The PDK used here is ASAP7 with modified .lib files: the timing, capacitance and power values were changed, while the .lef, .gds and wire RC files are unchanged. All results below are for the modified .lib, and differ from what the original PDK gives.

<file path="config.mk">
export PLATFORM = asap7
export DESIGN_NAME = rr_mux_arbiter
export DESIGN_NICKNAME = d
export VERILOG_FILES = /design/src/rtl/rr_mux_arbiter.sv
export SDC_FILE = /design/constraint.sdc
export NUM_CORES = 1
export LEC_CHECK = 0
export BC_NLDM_LIB_FILES = /design/modified/asap7sc7p5t_AO_RVT_FF_nldm_211120.lib /design/modified/asap7sc7p5t_INVBUF_RVT_FF_nldm_220122.lib /design/modified/asap7sc7p5t_OA_RVT_FF_nldm_211120.lib /design/modified/asap7sc7p5t_SIMPLE_RVT_FF_nldm_211120.lib /design/modified/asap7sc7p5t_SEQ_RVT_FF_nldm_220123.lib
export BUFFER_PORTS_ARGS = -buffer_cell BUFx4_ASAP7_75t_R
export CAP_MARGIN = 20
export CORE_UTILIZATION = 35
export CORNER = BC
export DETAILED_ROUTE_END_ITERATION = 8
export PLACE_DENSITY = 0.5
export SETUP_SLACK_MARGIN = 30.0
export SLEW_MARGIN = 10
export SYNTH_ARGS = -nofsm -noshare
export SYNTH_HDL_FRONTEND = slang
export SYNTH_SLANG_ARGS = --single-unit
export TNS_END_PERCENT = 1
</file>
<file path="constraint.sdc">
# times in ps, capacitances in fF
create_clock -name clk -period 1220 [get_ports clk]
set_input_delay 244 -clock clk [delete_from_list [all_inputs] [get_ports clk]]
set_output_delay 244 -clock clk [all_outputs]
set_load 5 [all_outputs]
</file>
<file path="src/rtl/rr_mux_arbiter.sv">
// Purpose : round-robin arbiter driving the select of a shared N:1 bit mux, bounded grant length.
// Latency : grant/sel/busy registered, 1 cycle after req is seen; out is combinational (0 cycles).
// Backpr. : none; req is level-sensitive and unlatched, a holder keeps the grant up to HOLD cycles.
//
// Ports:
//   clk   - rising-edge clock
//   rst_n - asynchronous active-low reset
//   req   - per-requester request level [N]
//   in    - per-requester data bit [N]
//   sel   - registered mux select (index of current/last grantee) [M]
//   gnt   - registered one-hot grant, zero when idle [N]
//   busy  - registered, high while a grant is active
//   out   - in[sel] while busy, else 0
module rr_mux_arbiter #(
    parameter int N    = 8,
    parameter int HOLD = 4,
    localparam int M   = $clog2(N),
    localparam int C   = $clog2(HOLD + 1)
) (
    input  logic         clk,
    input  logic         rst_n,
    input  logic [N-1:0] req,
    input  logic [N-1:0] in,
    output logic [M-1:0] sel,
    output logic [N-1:0] gnt,
    output logic         busy,
    output logic         out
);

    typedef enum logic {
        IDLE  = 1'b0,
        GRANT = 1'b1
    } state_t;

    state_t       state_q, state_d;
    logic [M-1:0] sel_q, sel_d;
    logic [N-1:0] gnt_q, gnt_d;
    logic [M-1:0] ptr_q, ptr_d;
    logic [C-1:0] cnt_q, cnt_d;

    // Index increment modulo N; N need not be a power of two, so the
    // natural M-bit wrap cannot be relied on.
    function automatic logic [M-1:0] inc_mod(input logic [M-1:0] v);
        if (v == M'(N - 1)) begin
            return '0;
        end
        return v + 1'b1;
    endfunction

    always_ff @(posedge clk or negedge rst_n) begin
        if (!rst_n) begin
            state_q <= IDLE;
            sel_q   <= '0;
            gnt_q   <= '0;
            ptr_q   <= '0;
            cnt_q   <= '0;
        end else begin
            state_q <= state_d;
            sel_q   <= sel_d;
            gnt_q   <= gnt_d;
            ptr_q   <= ptr_d;
            cnt_q   <= cnt_d;
        end
    end

    logic         busy_w;
    logic         release_w;
    logic [M-1:0] base;
    logic         found;
    logic [M-1:0] win;
    int           sum;

    assign busy_w    = (state_q == GRANT);
    // A grant ends when the holder drops its request or has used all HOLD cycles.
    assign release_w = busy_w && (!req[sel_q] || (cnt_q == C'(HOLD)));
    // After a release the holder goes to the back of the line, so the scan
    // starts just past it; from idle it starts at the rotating pointer.
    assign base      = release_w ? inc_mod(sel_q) : ptr_q;

    // Circular priority scan starting at base.
    always_comb begin
        found = 1'b0;
        win   = '0;
        sum   = 0;
        for (int j = 0; j < N; j++) begin
            sum = int'(base) + j;
            if (sum >= N) begin
                sum = sum - N;
            end
            if (!found && req[sum[M-1:0]]) begin
                found = 1'b1;
                win   = sum[M-1:0];
            end
        end
    end

    always_comb begin
        state_d = state_q;
        sel_d   = sel_q;
        gnt_d   = gnt_q;
        ptr_d   = ptr_q;
        cnt_d   = cnt_q;
        case (state_q)
            IDLE: begin
                if (found) begin
                    state_d    = GRANT;
                    sel_d      = win;
                    gnt_d      = '0;
                    gnt_d[win] = 1'b1;
                    cnt_d      = C'(1);
                    ptr_d      = inc_mod(win);
                end
            end
            GRANT: begin
                if (release_w) begin
                    // Handoff happens on the same edge as the release: no idle bubble.
                    if (found) begin
                        state_d    = GRANT;
                        sel_d      = win;
                        gnt_d      = '0;
                        gnt_d[win] = 1'b1;
                        cnt_d      = C'(1);
                        ptr_d      = inc_mod(win);
                    end else begin
                        // sel and ptr keep their values so sel still names the last grantee.
                        state_d = IDLE;
                        gnt_d   = '0;
                        cnt_d   = '0;
                    end
                end else begin
                    cnt_d = cnt_q + 1'b1;
                end
            end
            default: begin
                state_d = IDLE;
                gnt_d   = '0;
                cnt_d   = '0;
            end
        endcase
    end

    assign sel  = sel_q;
    assign gnt  = gnt_q;
    assign busy = busy_w;
    assign out  = busy_w ? in[sel_q] : 1'b0;

endmodule

</file>
<file path="asap7_excerpts/config.mk">
# From asap7/config.mk (excerpt)
# The design's config.mk overrides what is set with ?=.
export DONT_USE_CELLS          = *x1p*_ASAP7* *xp*_ASAP7*
export DONT_USE_CELLS          += SDF* ICG*
export PLACE_DENSITY ?= 0.60
export MIN_ROUTING_LAYER       ?= M2
export MIN_CLK_ROUTING_LAYER   ?= M4
export MAX_ROUTING_LAYER       ?= M7
</file>
<file path="asap7_excerpts/tech.lef">
# From asap7/lef/asap7_tech_1x_201209.lef (excerpt)
LAYER M2
  TYPE ROUTING ;
  DIRECTION HORIZONTAL ;
  WIDTH 0.018 ;
  PITCH 0.045 0.036 ;
END M2
LAYER M3
  TYPE ROUTING ;
  DIRECTION VERTICAL ;
  PITCH 0.036 ;
  WIDTH 0.018 ;
END M3
LAYER M4
  TYPE ROUTING ;
  DIRECTION HORIZONTAL ;
  PITCH 0.048 ;
  WIDTH 0.024 ;
END M4
LAYER M5
  TYPE ROUTING ;
  DIRECTION VERTICAL ;
  PITCH 0.048 ;
  WIDTH 0.024 ;
END M5
LAYER M6
  TYPE ROUTING ;
  DIRECTION HORIZONTAL ;
  PITCH 0.064 ;
  WIDTH 0.032 ;
END M6
LAYER M7
  TYPE ROUTING ;
  DIRECTION VERTICAL ;
  PITCH 0.064 ;
  WIDTH 0.032 ;
  TYPE ROUTING ;
  DIRECTION VERTICAL ;
END M7
# From asap7/lef/asap7sc7p5t_28_R_1x_220121a.lef (excerpt)
SITE asap7sc7p5t
  CLASS CORE ;
  SIZE 0.054 BY 0.270 ;
END asap7sc7p5t
</file>
<file path="asap7_excerpts/setRC.tcl">
# From asap7/setRC.tcl (excerpt)
# Resistance in kohm and capacitance in fF, per um of wire. Final timing uses extracted values instead.
set_layer_rc -layer M2 -resistance 4.62311E-02 -capacitance 1.84542E-01
set_layer_rc -layer M3 -resistance 3.63251E-02 -capacitance 1.53955E-01
set_layer_rc -layer M4 -resistance 2.03083E-02 -capacitance 1.89434E-01
set_layer_rc -layer M5 -resistance 1.93005E-02 -capacitance 1.71593E-01
set_layer_rc -layer M6 -resistance 1.18619E-02 -capacitance 1.76146E-01
set_layer_rc -layer M7 -resistance 1.25311E-02 -capacitance 1.47030E-01
set_wire_rc -signal -resistance 3.23151E-02 -capacitance 1.73323E-01
set_wire_rc -clock -resistance 5.13971E-02 -capacitance 1.44549E-01
</file>
<file path="asap7_excerpts/modified/cells.lib">
/* modified .lib: these are not the original PDK's values */
/* Excerpt of the modified library that the flow read. Cells: for some kinds of gate, the type with
   the most total area after synthesis of the first run. It also covers part of the worst setup path
   after synthesis of the first run. Some of that path's arcs have their delay table, with only the
   index points near the path's slews and loads. Of an arc's conditions, only those that set its
   delay on the path are kept. Further tables are examples, with their first few index points only.
   Units and nominal conditions, the same in each file, are given once. Other cells, attributes and
   tables are omitted. */
/* /design/modified/asap7sc7p5t_AO_RVT_FF_nldm_211120.lib (modified) */
library (asap7sc7p5t_AO_RVT_FF_nldm_211120) {
  delay_model : table_lookup;
  capacitive_load_unit (1,ff);
  leakage_power_unit : "1pW";
  time_unit : "1ps";
  voltage_unit : "1V";
  input_threshold_pct_fall : 50;
  input_threshold_pct_rise : 50;
  nom_voltage : 0.77;
  output_threshold_pct_fall : 50;
  output_threshold_pct_rise : 50;
  slew_lower_threshold_pct_fall : 10;
  slew_lower_threshold_pct_rise : 10;
  slew_upper_threshold_pct_fall : 90;
  slew_upper_threshold_pct_rise : 90;
  lu_table_template (delay_template_7x7_x1) {
    variable_1 : input_net_transition;
    variable_2 : total_output_net_capacitance;
  }
  power_lut_template (power_template_7x7_x1) {
    variable_1 : input_transition_time;
    variable_2 : total_output_net_capacitance;
  }
  cell (AO21x1_ASAP7_75t_R) {
    area : 0.08748;
    leakage_power () {
      value : 95.1375;
    }
    pin (Y) {
      direction : output;
      function : "(A1 * A2) + (B)";
      internal_power () {
        related_pin : "B";
        when : "(!A1 * !A2)";
        rise_power (power_template_7x7_x1) {
          index_1 ("5, 10");
          index_2 ("0.72, 1.44, 2.88");
          values ( \
            "0.114598, 0.119989, 0.124665", \
            "0.109095, 0.113532, 0.118371" \
          );
        }
      }
    }
    pin (A1) {
      direction : input;
      capacitance : 0.905212;
    }
    pin (A2) {
      direction : input;
      capacitance : 0.925893;
    }
    pin (B) {
      direction : input;
      capacitance : 0.926316;
    }
  }
  cell (AO21x2_ASAP7_75t_R) {
    area : 0.10206;
    pin (Y) {
      direction : output;
      function : "(A1 * A2) + (B)";
      timing () {
        related_pin : "B";
        timing_sense : positive_unate;
        timing_type : combinational;
        when : "(!A1 * A2)";
        cell_rise (delay_template_7x7_x1) {
          index_1 ("5, 10, 20, 40, 80");
          index_2 ("1.44, 2.88");
          values ( \
            "15.9604, 19.0156", \
            "18.0847, 21.1375", \
            "21.5681, 24.6582", \
            "26.3187, 29.4724", \
            "32.361, 35.6553" \
          );
        }
      }
    }
    pin (A1) {
      direction : input;
      capacitance : 0.904667;
    }
    pin (A2) {
      direction : input;
      capacitance : 0.927915;
    }
    pin (B) {
      direction : input;
      capacitance : 0.928284;
    }
  }
}
/* /design/modified/asap7sc7p5t_INVBUF_RVT_FF_nldm_220122.lib (modified) */
library (asap7sc7p5t_INVBUF_RVT_FF_nldm_211120) {
  lu_table_template (delay_template_7x7_x1) {
    variable_1 : input_net_transition;
    variable_2 : total_output_net_capacitance;
  }
  cell (BUFx12f_ASAP7_75t_R) {
    area : 0.26244;
    pin (Y) {
      direction : output;
      function : "A";
      timing () {
        related_pin : "A";
        timing_sense : positive_unate;
        timing_type : combinational;
        cell_fall (delay_template_7x7_x1) {
          index_1 ("5, 10");
          index_2 ("5.76, 11.52");
          values ( \
            "16.1726, 18.4785", \
            "18.2883, 20.596" \
          );
        }
      }
    }
    pin (A) {
      direction : input;
      capacitance : 2.78387;
    }
  }
  cell (BUFx2_ASAP7_75t_R) {
    area : 0.0729;
    leakage_power () {
      value : 63.4944;
    }
    pin (Y) {
      direction : output;
      function : "A";
    }
    pin (A) {
      direction : input;
      capacitance : 0.617435;
    }
  }
  cell (INVx1_ASAP7_75t_R) {
    area : 0.04374;
    leakage_power () {
      value : 35.5517;
    }
    pin (Y) {
      direction : output;
      function : "!A";
      timing () {
        related_pin : "A";
        timing_sense : negative_unate;
        timing_type : combinational;
        cell_rise (delay_template_7x7_x1) {
          index_1 ("5, 10");
          index_2 ("0.72, 1.44");
          values ( \
            "5.97175, 8.24243", \
            "7.67116, 10.176" \
          );
        }
      }
    }
    pin (A) {
      direction : input;
      capacitance : 0.923017;
    }
  }
}
/* /design/modified/asap7sc7p5t_OA_RVT_FF_nldm_211120.lib (modified) */
library (asap7sc7p5t_OA_RVT_FF_nldm_211120) {
  lu_table_template (delay_template_7x7_x1) {
    variable_1 : input_net_transition;
    variable_2 : total_output_net_capacitance;
  }
  cell (OA21x2_ASAP7_75t_R) {
    area : 0.10206;
    leakage_power () {
      value : 145.623;
    }
    pin (Y) {
      direction : output;
      function : "(A1 * B) + (A2 * B)";
      timing () {
        related_pin : "A1";
        timing_sense : positive_unate;
        timing_type : combinational;
        cell_rise (delay_template_7x7_x1) {
          index_1 ("5, 10");
          index_2 ("1.44, 2.88, 5.76");
          values ( \
            "17.6737, 20.5333, 25.4315", \
            "19.3252, 22.1854, 27.0798" \
          );
        }
      }
    }
    pin (A1) {
      direction : input;
      capacitance : 0.754396;
    }
    pin (A2) {
      direction : input;
      capacitance : 0.791158;
    }
    pin (B) {
      direction : input;
      capacitance : 0.776312;
    }
  }
}
/* /design/modified/asap7sc7p5t_SIMPLE_RVT_FF_nldm_211120.lib (modified) */
library (asap7sc7p5t_SIMPLE_RVT_FF_nldm_250407) {
  lu_table_template (delay_template_7x7) {
    variable_1 : input_net_transition;
    variable_2 : total_output_net_capacitance;
  }
  power_lut_template (power_template_7x7) {
    variable_1 : input_transition_time;
    variable_2 : total_output_net_capacitance;
  }
  cell (AND2x2_ASAP7_75t_R) {
    area : 0.08748;
    cell_leakage_power : 59.4032;
    leakage_power () {
      value : 59.4032;
    }
    pin (Y) {
      direction : output;
      function : "(A * B)";
      internal_power () {
        related_pin : "B";
        rise_power (power_template_7x7) {
          index_1 ("5, 10");
          index_2 ("1.44, 2.88");
          values ( \
            "0.820013, 0.847396", \
            "0.807614, 0.831549" \
          );
        }
      }
    }
    pin (A) {
      direction : input;
      capacitance : 0.559872;
    }
    pin (B) {
      direction : input;
      capacitance : 0.571241;
    }
  }
  cell (AND2x4_ASAP7_75t_R) {
    area : 0.1458;
    pin (Y) {
      direction : output;
      function : "(A * B)";
      timing () {
        related_pin : "B";
        timing_sense : positive_unate;
        timing_type : combinational;
        cell_rise (delay_template_7x7) {
          index_1 ("20, 40");
          index_2 ("2.88, 5.76, 11.52");
          values ( \
            "32.0096, 36.4466, 44.0827", \
            "37.941, 42.44, 50.2108" \
          );
        }
      }
    }
    pin (A) {
      direction : input;
      capacitance : 1.11701;
    }
    pin (B) {
      direction : input;
      capacitance : 1.07643;
    }
  }
  cell (NAND2x1_ASAP7_75t_R) {
    area : 0.08748;
    cell_leakage_power : 88.3576;
    leakage_power () {
      value : 88.3576;
    }
    pin (Y) {
      direction : output;
      function : "(!A) + (!B)";
    }
    pin (A) {
      direction : input;
      capacitance : 1.41346;
    }
    pin (B) {
      direction : input;
      capacitance : 1.41552;
    }
  }
  cell (NAND2x2_ASAP7_75t_R) {
    area : 0.1458;
    pin (Y) {
      direction : output;
      function : "(!A) + (!B)";
      timing () {
        related_pin : "A";
        timing_sense : negative_unate;
        timing_type : combinational;
        cell_rise (delay_template_7x7) {
          index_1 ("40, 80");
          index_2 ("2.88, 5.76, 11.52");
          values ( \
            "29.0583, 37.0478, 49.9403", \
            "39.5592, 50.0622, 66.9549" \
          );
        }
      }
    }
    pin (A) {
      direction : input;
      capacitance : 2.74981;
    }
    pin (B) {
      direction : input;
      capacitance : 2.91051;
    }
  }
  cell (NOR2x1_ASAP7_75t_R) {
    area : 0.08748;
    cell_leakage_power : 29.8174;
    leakage_power () {
      value : 29.8174;
    }
    pin (Y) {
      direction : output;
      function : "(!A * !B)";
    }
    pin (A) {
      direction : input;
      capacitance : 1.57969;
    }
    pin (B) {
      direction : input;
      capacitance : 1.60108;
    }
  }
  cell (NOR2x2_ASAP7_75t_R) {
    area : 0.1458;
    pin (Y) {
      direction : output;
      function : "(!A * !B)";
      timing () {
        related_pin : "B";
        timing_sense : negative_unate;
        timing_type : combinational;
        cell_rise (delay_template_7x7) {
          index_1 ("10, 20");
          index_2 ("1.44, 2.88");
          values ( \
            "13.8386, 17.7221", \
            "17.1264, 22.2705" \
          );
        }
      }
    }
    pin (A) {
      direction : input;
      capacitance : 3.05705;
    }
    pin (B) {
      direction : input;
      capacitance : 3.22854;
    }
  }
  cell (OR2x6_ASAP7_75t_R) {
    area : 0.17496;
    pin (Y) {
      direction : output;
      function : "(A) + (B)";
      timing () {
        related_pin : "B";
        timing_sense : positive_unate;
        timing_type : combinational;
        cell_rise (delay_template_7x7) {
          index_1 ("20, 40, 80, 160");
          index_2 ("2.88, 5.76, 11.52");
          values ( \
            "24.701, 27.0096, 30.9031", \
            "30.6169, 32.9962, 36.9282", \
            "38.5147, 41.0549, 45.1297", \
            "48.9064, 51.7114, 56.1176" \
          );
        }
      }
    }
    pin (A) {
      direction : input;
      capacitance : 1.25764;
    }
    pin (B) {
      direction : input;
      capacitance : 1.25228;
    }
  }
  cell (OR3x1_ASAP7_75t_R) {
    area : 0.08748;
    cell_leakage_power : 72.0786;
    leakage_power () {
      value : 72.0786;
    }
    pin (Y) {
      direction : output;
      function : "(A) + (B) + (C)";
    }
    pin (A) {
      direction : input;
      capacitance : 0.738675;
    }
    pin (B) {
      direction : input;
      capacitance : 0.692901;
    }
    pin (C) {
      direction : input;
      capacitance : 0.730283;
    }
  }
  cell (TIEHIx1_ASAP7_75t_R) {
    area : 0.04374;
    cell_leakage_power : 0.492962;
    leakage_power () {
      value : 0.492962;
    }
    pin (H) {
      direction : output;
      function : "1";
    }
  }
  cell (XNOR2x2_ASAP7_75t_R) {
    area : 0.16038;
    cell_leakage_power : 142.016;
    leakage_power () {
      value : 142.016;
    }
    pin (Y) {
      direction : output;
      function : "(A * B) + (!A * !B)";
      timing () {
        related_pin : "B";
        timing_sense : non_unate;
        timing_type : combinational;
        cell_rise (delay_template_7x7) {
          index_1 ("40, 80");
          index_2 ("2.88, 5.76, 11.52");
          values ( \
            "58.9894, 66.93, 82.0246", \
            "69.1546, 77.0966, 92.1987" \
          );
        }
      }
    }
    pin (A) {
      direction : input;
      capacitance : 1.46102;
    }
    pin (B) {
      direction : input;
      capacitance : 1.36936;
    }
  }
}
/* /design/modified/asap7sc7p5t_SEQ_RVT_FF_nldm_220123.lib (modified) */
library (asap7sc7p5t_SEQ_RVT_FF_nldm_220123) {
  lu_table_template (delay_template_7x7) {
    variable_1 : input_net_transition;
    variable_2 : total_output_net_capacitance;
  }
  power_lut_template (passive_power_template_7x1) {
    variable_1 : input_transition_time;
  }
  cell (DFFASRHQNx1_ASAP7_75t_R) {
    area : 0.37908;
    leakage_power () {
      value : 173.511;
    }
    pin (QN) {
      direction : output;
      function : "IQN";
      timing () {
        related_pin : "CLK";
        timing_sense : non_unate;
        timing_type : rising_edge;
        cell_rise (delay_template_7x7) {
          index_1 ("5, 10");
          index_2 ("0.72, 1.44");
          values ( \
            "54.677, 59.9042", \
            "56.9193, 62.1615" \
          );
        }
      }
    }
    pin (CLK) {
      direction : input;
      capacitance : 0.583656;
      internal_power () {
        when : "(!D * !RESETN * !SETN * !QN)";
        rise_power (passive_power_template_7x1) {
          index_1 ("5, 10, 20");
          values ( \
            "0.45492, 0.448338, 0.441962" \
          );
        }
      }
    }
    pin (D) {
      direction : input;
      capacitance : 0.723178;
    }
    pin (RESETN) {
      direction : input;
      capacitance : 0.931374;
    }
    pin (SETN) {
      direction : input;
      capacitance : 1.35077;
    }
    ff (IQN,IQNN) {
      clear : "!SETN";
      clocked_on : "CLK";
      next_state : "!D";
      preset : "!RESETN";
    }
  }
}
</file>
Results with the modified .lib:
# Word level (Yosys, flattened, before mapping)
# Cells that the tools add are included.
# word_totals
reg_bits	18
inputBits	18
output_inout_bits	13
elab_cells	146
# classes
add_sub_neg	18
magnitude_cmp	19
n_eq_ne	6
mux	77
bitwise_logic	1
reduce_logical	20
# op_table
operator	n
$mux 3	29
$lt 3x4->1 const B	10
$bmux 1 s3	10
$mux 1	29
$ge 4x4->1 const B	7
$mux 8	3
$sub 3x1->3 const B	8
$pmux 3 s2	3
$add 3x3->4 const B	4
$pmux 8 s2	1
$add 3x1->3 const B	3
$eq 3x3->1 const B	3
$logic_and 1x1->1	9
$add 3x2->4 const B	2
$logic_not 1->1	8
$add 3x1->4 const B	1
$ge 3x4->1 const B	1
$ne 2x1->1 const B	2
$demux 1 s3	1
$ge 3x1->1 const B	1
$reduce_and 3->1	1
$ne 2x2->1 const B	1
$pmux 1 s2	1
$reduce_and 2->1	1
other kinds (2)	2

# Depth between registers and ports, before layout
# Gate-level depths: netlist of the first run.
# depth
depth_word	41
depth_mapped	17
mapped_depth_nobuf	14

# Worst setup path after synthesis of the first run
# OpenSTA, ideal clock, no wires.
# synth_timing
path_kind	in2reg
startpoint	input port req[5]
endpoint	register cnt_q[2]
setup_time_ps	22.2
t_arrival_ps	844.7
t_required_ps	1197.8
slack_ps	353.1
cell_stages	15
path_buffers	1
cell_sequence	BUFx12f > NOR2x2 > AO21x2 > AOI211x1 > AO21x2 > AOI21x1 > XNOR2x2 > AO21x2 > AOI221x1 > AND2x2 > NAND2x2 > OR2x6 > AND3x2 > XNOR2x1 > AND2x4
# synth_via
elab_chain_cells	33
elab_cells_between_ends	78
classes_between	add/sub: 15; order compare: 8; eq/ne: 1; mux: 37; reduce/logical: 17
# synth_rtl
element	line	rtl
start, declared	22	input logic [N-1:0] req,
parallel branches: the longest is 33 deep, another holds $add 3x1->4	-	
end signal, assigned	62	cnt_q <= cnt_d;
end, declared	39	logic [C-1:0] cnt_q, cnt_d;
# Several ways; the timed one is not identified. The select of a mux whose other input is x is not followed.
# A chain may end at the register's enable or synchronous reset.

# Final worst setup path of the first run
# layout_timing
startpoint	input port req[5]
endpoint	register gnt_q[7] (netlist: gnt[7])
# layout_via
elab_chain_cells	39
elab_cells_between_ends	95
classes_between	add/sub: 15; order compare: 10; eq/ne: 2; mux: 49; reduce/logical: 19
# layout_rtl
element	line	rtl
parallel branches: the longest is 39 deep, another holds $add 3x1->4	-	
end signal, assigned	60	gnt_q <= gnt_d;
end, declared	37	logic [N-1:0] gnt_q, gnt_d;
# Several ways; the timed one is not identified. The select of a mux whose other input is x is not followed.

# Use of the excerpt's cells after synthesis of the first run
# synth_cells_by_type
lib_cell	n	total_area_um2
DFFASRHQNx1	18	6.823
AO21x1	32	2.799
AND2x2	24	2.100
OA21x2	19	1.939
NAND2x1	18	1.575
OR3x1	13	1.137
XNOR2x2	7	1.123
INVx1	21	0.919
BUFx2	11	0.802
NOR2x1	7	0.612
AND2x4	4	0.583
AO21x2	3	0.306
NAND2x2	2	0.292
BUFx12f	1	0.262
OR2x6	1	0.175
NOR2x2	1	0.146
TIEHIx1	1	0.044
types not in the excerpt (30)	130	15.878
all cells	313	37.514

# Slew, load and delay along the worst setup path after synthesis of the first run
# OpenSTA, ideal clock, no wires.
# synth_path_start
path_kind	in2reg
input_arrival_ps	244.0
# synth_arcs
lib_cell	arc	edges	in_slew_ps	load_fF	cell_delay_ps
BUFx12f	A->Y	fall->fall	0.0	9.80	15.7
NOR2x2	B->Y	fall->rise	11.2	0.92	12.8
AO21x2	B->Y	rise->rise	15.6	2.80	22.9
AOI211x1	A2->Y	rise->fall	17.1	6.38	51.5
AO21x2	A2->Y	fall->fall	89.4	5.79	54.9
AOI21x1	A1->Y	fall->rise	27.5	5.17	32.0
XNOR2x2	B->Y	rise->rise	50.4	5.19	68.0
AO21x2	B->Y	rise->rise	40.3	1.99	27.6
AOI221x1	A2->Y	rise->fall	14.1	8.02	59.3
AND2x2	B->Y	fall->fall	115.2	6.95	76.3
NAND2x2	A->Y	fall->rise	40.7	5.60	36.9
OR2x6	B->Y	rise->rise	43.0	3.19	31.5
AND3x2	C->Y	rise->rise	12.3	2.27	41.7
XNOR2x1	B->Y	rise->rise	23.5	1.07	35.4
AND2x4	B->Y	rise->rise	39.2	0.72	34.3
# synth_path_end
t_arrival_ps	844.7
t_required_ps	1197.8
slack_ps	353.1

Results with the modified .lib:
==> flow_summary_export.csv, run 1 <==
group,metric,value,unit
status,outcome,"finished, final reports clean",
cts,clock-root-buffer,"BUFx2",
worst_setup_path,crit_path_end_kind,"flip-flop",
cts,ctsHoldBuffers,0,
grt,track_usage,6.76,%
grt,grt_start_max_net_pins,19,
drt,first_iter_violations,35,
place,hpwl,660,um
yosys,ys_ff_latch,18,
worst_setup_path,arrival,980,ps
drt,route.detailed.drc,0,
worst_setup_path,critPathBufInv,2,
worst_setup_path,cpMaxStageDelayCell,"AND2x2",
worst_setup_path,rr_worst_depth,15,
yosys,yosysWarnings,1,
sta,fin_crit,938,ps
cts,clockBufferDepth,2,
cts,clock_sinks,18,
cts,clkLatencyLatePin,46,ps
worst_setup_path,critPathMaxStageDelay,70,ps
sta,finalSetupTns,0,ps
yosys,synth_area_leaders,"DFFASRHQNx1 (18%), AO21x1 (7.5%), AND2x2 (5.6%)",
drt,m3_wirelength,424,um
worst_setup_path,start_kind,"primary input",
cts,clkTransAtPathRegs,33,ps
sta,slew_headroom,35.8,%
die,dieArea,153,um^2
worst_setup_path,required,1261,ps
worst_setup_path,critPathTopFamily,"compound AO/OA/AOI/OAI gates",
yosys,synth_cells,313,
worst_setup_path,crit_type,"primary input to flip-flop",
sta,max_slew.worst_pin.slew,205,ps
sta,hold_viol_final,0,
worst_setup_path,crit_fanout,11,
die,rows,38,
die,io_pins,31,
drt,drtAntennaViolNets,0,
sta,timing.fmax,1.07,GHz
drt,avgViaCountPerCell,7.23,
worst_setup_path,crit_cells,16,
cells_and_area,final_common_cell,"AO21x1",
die,initial_utilization,35.5,%
sta,final.period_utilization,76.9,%
grt,grt-ovfl-total,0,
drt,vias,3029,
sta,setup_violations,0,
sta,slew_viol_final,0,
cts,postCtsSetupBuffers,0,
drt,top_layer,"M5",
grt,grt_pass1_vias,2746,
cells_and_area,fillerInstances,556,
cells_and_area,final_cell_mix,"AO21x1 (32), BUFx4 (30), AND2x2 (24)",
drt,dr.pass1.iters,2,
yosys,synth_top_area_share,18.2,%
die,core,106,um^2
yosys,synth_cell_types,47,
place,io_buffers,30,
worst_setup_path,timing.critical_path.mode_cell,"AO21x2",
yosys,netlist_area,37.5,um^2
die,dieHeight,12.4,um
yosys,seq_area_frac_synth,18.2,%
worst_setup_path,path_cells,"BUFx4 > NOR2x2 > AO21x2 > AOI211x1 > AO21x2 > AOI21x1 > BUFx6f > OR4x1 > OA211x2 > AOI221x1 > AND2x2 > NAND2x2 > OR2x6 > NAND2x1 > NOR2x1 > AO32x1",
yosys,yosys.area.top_type,"DFFASRHQNx1",
drt,routed-wl-m4,39,um
cts,cts_max_level,1,
yosys,synth.avg_cell_area,0.120,um^2
cells_and_area,syn2layout_area_growth,11.7,%
cells_and_area,final_nets,362,
worst_hold_path,worstHoldPathCells,2,
cts,numCtsBuffers,3,
worst_hold_path,hold_path.class,"flip-flop to flip-flop",
cts,tritoncts,"done",
grt,grt_pass1_wl,1360,um
job,max_cap_violations,0,
cells_and_area,layout-drive-gt1-share,38.5,%
sta,rsz0062_at_grt,"false",
drt,wirelength_m2,365,um
drt,routedWlPerCell,2.02,um
sta,finClkSkew,4.02,ps
place,gp_congestion,0.529,
cts,cts_resized,0,
drt,wl,847,um
cells_and_area,antenna_cells,0,
die,die_x,12.4,um
-- cell families (layout without fill, tap and decap cells) --
group                     Yosys count  in the layout  synth area share, %
AOI/OAI and AO/OA                 121            121                 37.8
xor gates and xnor gates            9              9                 3.89
buffers and inverters              46             59                 8.59
DFF                                18             18                 18.2
other                               1             18                0.117
and+or+nand+nor                   118            118                 31.4
-- sequential cells by signal, summed over array words and instances, names as in the netlist --
register and cells:
gnt 8, ptr_q 3, cnt_q 3, busy 1, sel 3
-- routing by layer --
| layer | vias up | global-route usage (%) |
|---|---|---|
| M1 | 1188 | - |
| M2 | 1723 | 16.2 |
| M3 | 102 | 14.1 |
| M4 | 16 | 1.40 |
| M5 | 0 | 0.821 |
| M6 | 0 | 0 |
| M7 | - | 0 |
-- final cells by class --
class	count	area, um^2	share of cell area, %
multi-input cells	248	27.4	65.4
tie cells	18	0.787	1.88
inverters	24	1.11	2.64
well taps	76	2.22	5.29
flip-flops and latches	18	6.82	16.3
repair buffers	31	3.21	7.65
clock buffers	4	0.335	0.800
-- worst reg2reg max path, delay by kind of cell, from the launching register on --
kind            cells  stage delay, ps
buf+inv             1              46
compound gates      7             328
flops               1             149
simple gates        7             381
-- path summary, 6_finish.rpt --
path / from / endpoint / slack, ps
setup / recovery: req[5] / gnt[7]$_DFFE_PN0P_ / 282
hold reg to reg: gnt[4]$_DFFE_PN0P_ / gnt[4]$_DFFE_PN0P_ / 70
min in group asynchronous: rst_n / gnt[6]$_DFFE_PN0P_ / 191
hold / removal: gnt[4]$_DFFE_PN0P_ / gnt[4]$_DFFE_PN0P_ / 70
setup reg to reg: sel[0]$_DFFE_PN0P_ / gnt[7]$_DFFE_PN0P_ / 312
max in group asynchronous: rst_n / sel[0]$_DFFE_PN0P_ / 1008
-- synthesized netlist by cell type (all sizes together) --
cell       number
AO21           35
AND2           28
INV            24
BUF            22
NAND2          20
AND3           19
OA21           19
DFFASRHQN      18
OR3            14
AO32           13
OA211          13
AOI21          10
OR2             9
NOR2            8
XNOR2           8
OAI21           7
AOI211          6
OR4             6
AND4            5
AO22            5
AOI22           5
NAND3           5
OA31            3
AND5            2
AO211           2
AOI221          2
NOR3            2
AO221           1
TIEHI           1
XOR2            1
-- through the flow --
stage | setup slack [ps] | std cells | hold slack, ps | utilization, % | instance area [um^2]
2_1_floorplan | 353 | 330 | 77.9 | - | 38.3
3_3_place_gp | 202 | 414 | 71.3 | 39.1 | 41.4
3_5_place_dp | 234 | 415 | 71.2 | 39.3 | 41.6
4_1_cts | 288 | 419 | 70.1 | 39.6 | 41.9
5_1_grt | 261 | 419 | 72.1 | 39.6 | 41.9
6_report | 282 | 419 | 70.1 | 39.6 | 41.9
Power of run 1 is left out: the tool's default activity adds up to more than one toggle a clock period on the data nets, which glitch-free logic cannot reach.
==> run 2, diff against run 1 <==
PLACE_DENSITY = 0.52   (was 0.5)
clock period = 852 ps   (was 1220 ps; I/O delays follow)
Results with the modified .lib:
==> run 2 against run 1 <==
  * Worst setup slack worse by 200 ps
  * Register-to-register slack lost 200 ps
  * Routed wire length up 1.4%
  * Flip-flop and latch count unchanged
  * Global-route usage grew 0.21 points
  * Sequential share of layout area down 0.38 points
  * Non-clock buffer count grew 12
  * Clock-buffer cell count unchanged
  * Cell area up 2.4%
  * Core utilization up 0.94 points
  * Via count grew 3.7%
  * Critical path type unchanged
==> flow_summary_export.csv, run 2 (synthesis results as in run 1) <==
group,metric,value,unit
sta,setup_violations,0,
drt,route.detailed.drc,0,
cts,clock_sinks,18,
cts,clkLatencyLatePin,47,ps
grt,grt_pass1_vias,2880,
cells_and_area,final_common_cell,"AO21x1",
cts,ctsHoldBuffers,0,
sta,finalSetupTns,0,ps
drt,first_iter_violations,81,
drt,m3_wirelength,433,um
sta,final.period_utilization,89.9,%
grt,grt_start_max_net_pins,19,
cells_and_area,fillerInstances,588,
drt,top_layer,"M5",
drt,wirelength_m2,357,um
cells_and_area,largest_register_ffs,8,
cts,tritoncts,"done",
place,dp.cells,427,
grt,grt-ovfl-total,0,
grt,track_usage,6.96,%
drt,routed-wl-m4,51,um
drt,vias,3141,
die,dieHeight,12.4,um
die,die_x,12.4,um
cts,clock-root-buffer,"BUFx2",
place,pre_cts_slack,40.4,ps
worst_hold_path,hold_path.class,"flip-flop to flip-flop",
sta,max_slew.worst_pin.slew,131,ps
sta,fin_crit,766,ps
drt,drtAntennaViolNets,0,
cts,cts_max_level,1,
die,core,106,um^2
cells_and_area,layout-drive-gt1-share,40.6,%
sta,hold_viol_final,0,
die,io_pins,31,
cells_and_area,syn2layout_area_growth,14.3,%
sta,slew_headroom,59.0,%
place,io_buffers,30,
drt,routedWlPerCell,1.99,um
cells_and_area,final_nets,374,
place,gp_congestion,0.532,
cells_and_area,stdcell_count,431,
drt,wl,859,um
sta,timing.fmax,1.31,GHz
cells_and_area,antenna_cells,0,
grt,grt_pass1_wl,1400,um
worst_setup_path,start_kind,"primary input",
die,rows,38,
sta,setup_ws,86.1,ps
drt,avgViaCountPerCell,7.29,
cts,postCtsSetupBuffers,0,
status,outcome,"finished, final reports clean",
die,dieArea,153,um^2
sta,slew_viol_final,0,
worst_setup_path,required,881,ps
cts,numCtsBuffers,3,
drt,dr.pass1.iters,4,
cts,cts_resized,0,
cells_and_area,final_cell_mix,"AO21x1 (32), BUFx4 (30), AND2x2 (24)",
worst_setup_path,arrival,795,ps
sta,finClkSkew,3.72,ps
place,hpwl,673,um
die,initial_utilization,35.5,%
worst_setup_path,crit_fanout,8,
worst_setup_path,crit_type,"primary input to flip-flop",
sta,rsz0062_at_grt,"false",
job,max_cap_violations,0,
cells_and_area,utilization,40.5,%
cts,clockBufferDepth,2,
cts,clkTransAtPathRegs,34,ps
worst_setup_path,crit_path_end_kind,"flip-flop",
==> run 2: stage by stage <==
stage	area [um^2]	hold slack, ps
2_1_floorplan	38.3	77.9
3_3_place_gp	42.6	70.8
3_5_place_dp	42.6	71.2
4_1_cts	42.9	70.0
5_1_grt	42.9	72.6
6_report	42.9	69.8
==> run 2: final cells by class <==
class	instances	area, um^2	area share [%]
well taps	76	2.22	5.17
flip-flops and latches	18	6.82	15.9
inverters	24	1.11	2.58
multi-input cells	248	27.4	63.9
repair buffers	43	4.20	9.79
tie cells	18	0.787	1.84
clock buffers	4	0.335	0.782
==> run 2: worst paths after layout <==
check | start | endpoint | slack (ps) | cells after the start
setup / recovery | req[5] | ptr_q[2]$_DFFE_PN0P_ | 86 | 15
setup reg to reg | sel[0]$_DFFE_PN0P_ | ptr_q[2]$_DFFE_PN0P_ | 113 | 15
min in group asynchronous | rst_n | gnt[6]$_DFFE_PN0P_ | 116 | 1
max in group asynchronous | rst_n | busy$_DFF_PN0_ | 714 | 1
hold reg to reg | gnt[3]$_DFFE_PN0P_ | gnt[3]$_DFFE_PN0P_ | 70 | 2
hold / removal | gnt[3]$_DFFE_PN0P_ | gnt[3]$_DFFE_PN0P_ | 70 | 2
==> run 2: layer usage <==
metal | global-route usage (%) | vias up
M6 | 0 | 0
M2 | 16.9 | 1776
M3 | 14.3 | 134
M5 | 1.07 | 0
M7 | 0 | -
M1 | - | 1210
M4 | 1.35 | 21
==> run 2: worst max-delay path, cell delays in order <==
cell and delay (ps):
BUFx4 31, NOR2x2 17, AO21x2 26, AOI211x1 50, AO21x2 55, AOI21x1 34, XNOR2x2 75, NAND3x1 43
AND3x1 48, AND5x2 69, AOI211x1 21, AO22x2 49, AO21x1 32, XOR2x2 51, OA21x2 19
Power of run 2 is left out for the same reason.
==> run 3, diff against run 2 <==
PLACE_DENSITY = 0.55   (was 0.52)
Results with the modified .lib:
==> run 3 against run 2 <==
  * Clock skew decreased by 0.31 ps
  * First-iteration DRC count is 32% lower
  * Non-clock buffer count shrank 2
  * Fmax rose by 0.67%
  * Via count fell by 2.8%
  * Cell area shrank 0.68%
  * Worst hold slack better by 0.85 ps
  * Register-to-register slack hardly changed
  * Worst setup slack better by 5.1 ps
  * Critical path type unchanged
  * Largest cell class unchanged
==> flow_summary_export.csv, run 3 (synthesis results as in run 1) <==
group,metric,value,unit
status,outcome,"finished, final reports clean",
sta,setup_violations,0,
drt,wl,832,um
cells_and_area,final_cell_mix,"AO21x1 (32), BUFx4 (30), AND2x2 (24)",
drt,dr.pass1.iters,3,
cts,clkLatencyLatePin,45,ps
sta,final.period_utilization,89.3,%
worst_hold_path,hold_path.class,"flip-flop to flip-flop",
cts,clock-root-buffer,"BUFx2",
drt,drtAntennaViolNets,0,
place,pre_cts_slack,44.4,ps
worst_setup_path,crit_type,"primary input to flip-flop",
grt,busiest_layer,"M2",
cells_and_area,final_common_cell,"AO21x1",
grt,grt-ovfl-total,0,
sta,rsz0062_at_grt,"false",
worst_setup_path,arrival,788,ps
sta,hold_viol_final,0,
sta,finalSetupTns,0,ps
sta,fin_crit,761,ps
cts,numCtsBuffers,3,
drt,route.detailed.drc,0,
worst_setup_path,rr_worst_depth,15,
worst_setup_path,critPathTopFamily,"simple AND/OR/NAND/NOR gates",
die,rows,38,
cts,tritoncts,"done",
cells_and_area,largest_register_ffs,8,
cts,cts_max_level,1,
die,core,106,um^2
place,dp.cells,425,
cells_and_area,utilization,40.3,%
cells_and_area,stdcell_count,428,
grt,use_m2,16.1,%
drt,routedWlPerCell,1.94,um
cts,clkTransAtPathRegs,30,ps
cells_and_area,syn2layout_area_growth,13.6,%
grt,grt_use_m3,14.1,%
cts,postCtsSetupBuffers,0,
sta,max_slew.worst_pin.slew,142,ps
worst_setup_path,critPathBufInv,2,
worst_setup_path,crit_cells,16,
grt,track_usage,6.74,%
cts,cts_resized,0,
place,io_buffers,30,
cells_and_area,fillerInstances,531,
worst_setup_path,crit_fanout,8,
cts,ctsHoldBuffers,0,
grt,gr-usage-m4,1.48,%
sta,slew_headroom,55.8,%
sta,timing.fmax,1.31,GHz
place,gp_congestion,0.553,
worst_hold_path,worstHoldPathCells,2,
drt,avgViaCountPerCell,7.13,
worst_setup_path,crit_path_end_kind,"flip-flop",
die,dieArea,153,um^2
cells_and_area,layout-drive-gt1-share,40.1,%
grt,grt_pass1_wl,1370,um
die,io_pins,31,
cts,clock_sinks,18,
worst_setup_path,cpMaxStageDelayCell,"AND5x2",
die,die_x,12.4,um
cts,clockBufferDepth,2,
cells_and_area,antenna_cells,0,
grt,grt_start_max_net_pins,19,
worst_setup_path,required,879,ps
job,max_cap_violations,0,
drt,first_iter_violations,55,
die,initial_utilization,35.5,%
sta,finClkSkew,3.40,ps
worst_setup_path,start_kind,"primary input",
cells_and_area,final_nets,372,
worst_setup_path,critPathMaxStageDelay,70,ps
place,hpwl,665,um
worst_setup_path,path_cells,"BUFx4 > NOR2x2 > AO21x2 > AOI211x1 > BUFx3 > AND3x1 > OA21x2 > OR4x1 > NAND3x1 > AND3x1 > AND5x2 > AOI211x1 > AO22x2 > AO21x1 > XOR2x2 > OA21x2",
sta,slew_viol_final,0,
grt,grt_pass1_vias,2846,
die,dieHeight,12.4,um
drt,vias,3052,
sta,setup_ws,91.2,ps
==> run 3: tightest hold or removal path, stage by stage, from the launching register on <==
cell and delay, ps:
DFFASRHQNx1 63, INVx1 10, AO32x1 22
==> run 3: path summary, 6_finish.rpt <==
kind                                    start              endpoint  slack [ps]
max                                    req[5]  ptr_q[2]$_DFFE_PN0P_          91
min in group asynchronous               rst_n    gnt[2]$_DFFE_PN0P_         120
max reg2reg                sel[1]$_DFFE_PN0P_  ptr_q[2]$_DFFE_PN0P_         113
min                        gnt[7]$_DFFE_PN0P_    gnt[7]$_DFFE_PN0P_          71
max in group asynchronous               rst_n  ptr_q[0]$_DFFE_PN0P_         713
min reg2reg                gnt[7]$_DFFE_PN0P_    gnt[7]$_DFFE_PN0P_          71
==> run 3: layout make-up <==
cell class | instances | area (um^2) | area share [%]
clock buffers | 3 | 0.219 | 0.513
inverters | 24 | 1.11 | 2.60
multi-input cells | 248 | 27.4 | 64.4
flip-flops and latches | 18 | 6.82 | 16.0
well taps | 76 | 2.22 | 5.20
tie cells | 18 | 0.787 | 1.85
repair buffers | 41 | 4.02 | 9.45
==> run 3: metal layers <==
metal  share of wire (%)  routed length (um)  vias to the layer above
M1                     -                   -                     1205
M2                    41                 345                     1696
M3                    51                 421                      133
M4                   5.8                  48                       18
M5                   1.9                  16                        0
M6                     0                   0                        0
M7                     0                   0                        -
==> run 3: through the flow <==
stage / instance area, um^2 / hold WS (ps)
floorplan: 38.3 / 77.9
global placement: 42.4 / 71.4
detailed placement: 42.4 / 71.1
CTS: 42.6 / 70.7
global route: 42.6 / 72.7
finish: 42.6 / 70.6
Power of run 3 is left out for the same reason.
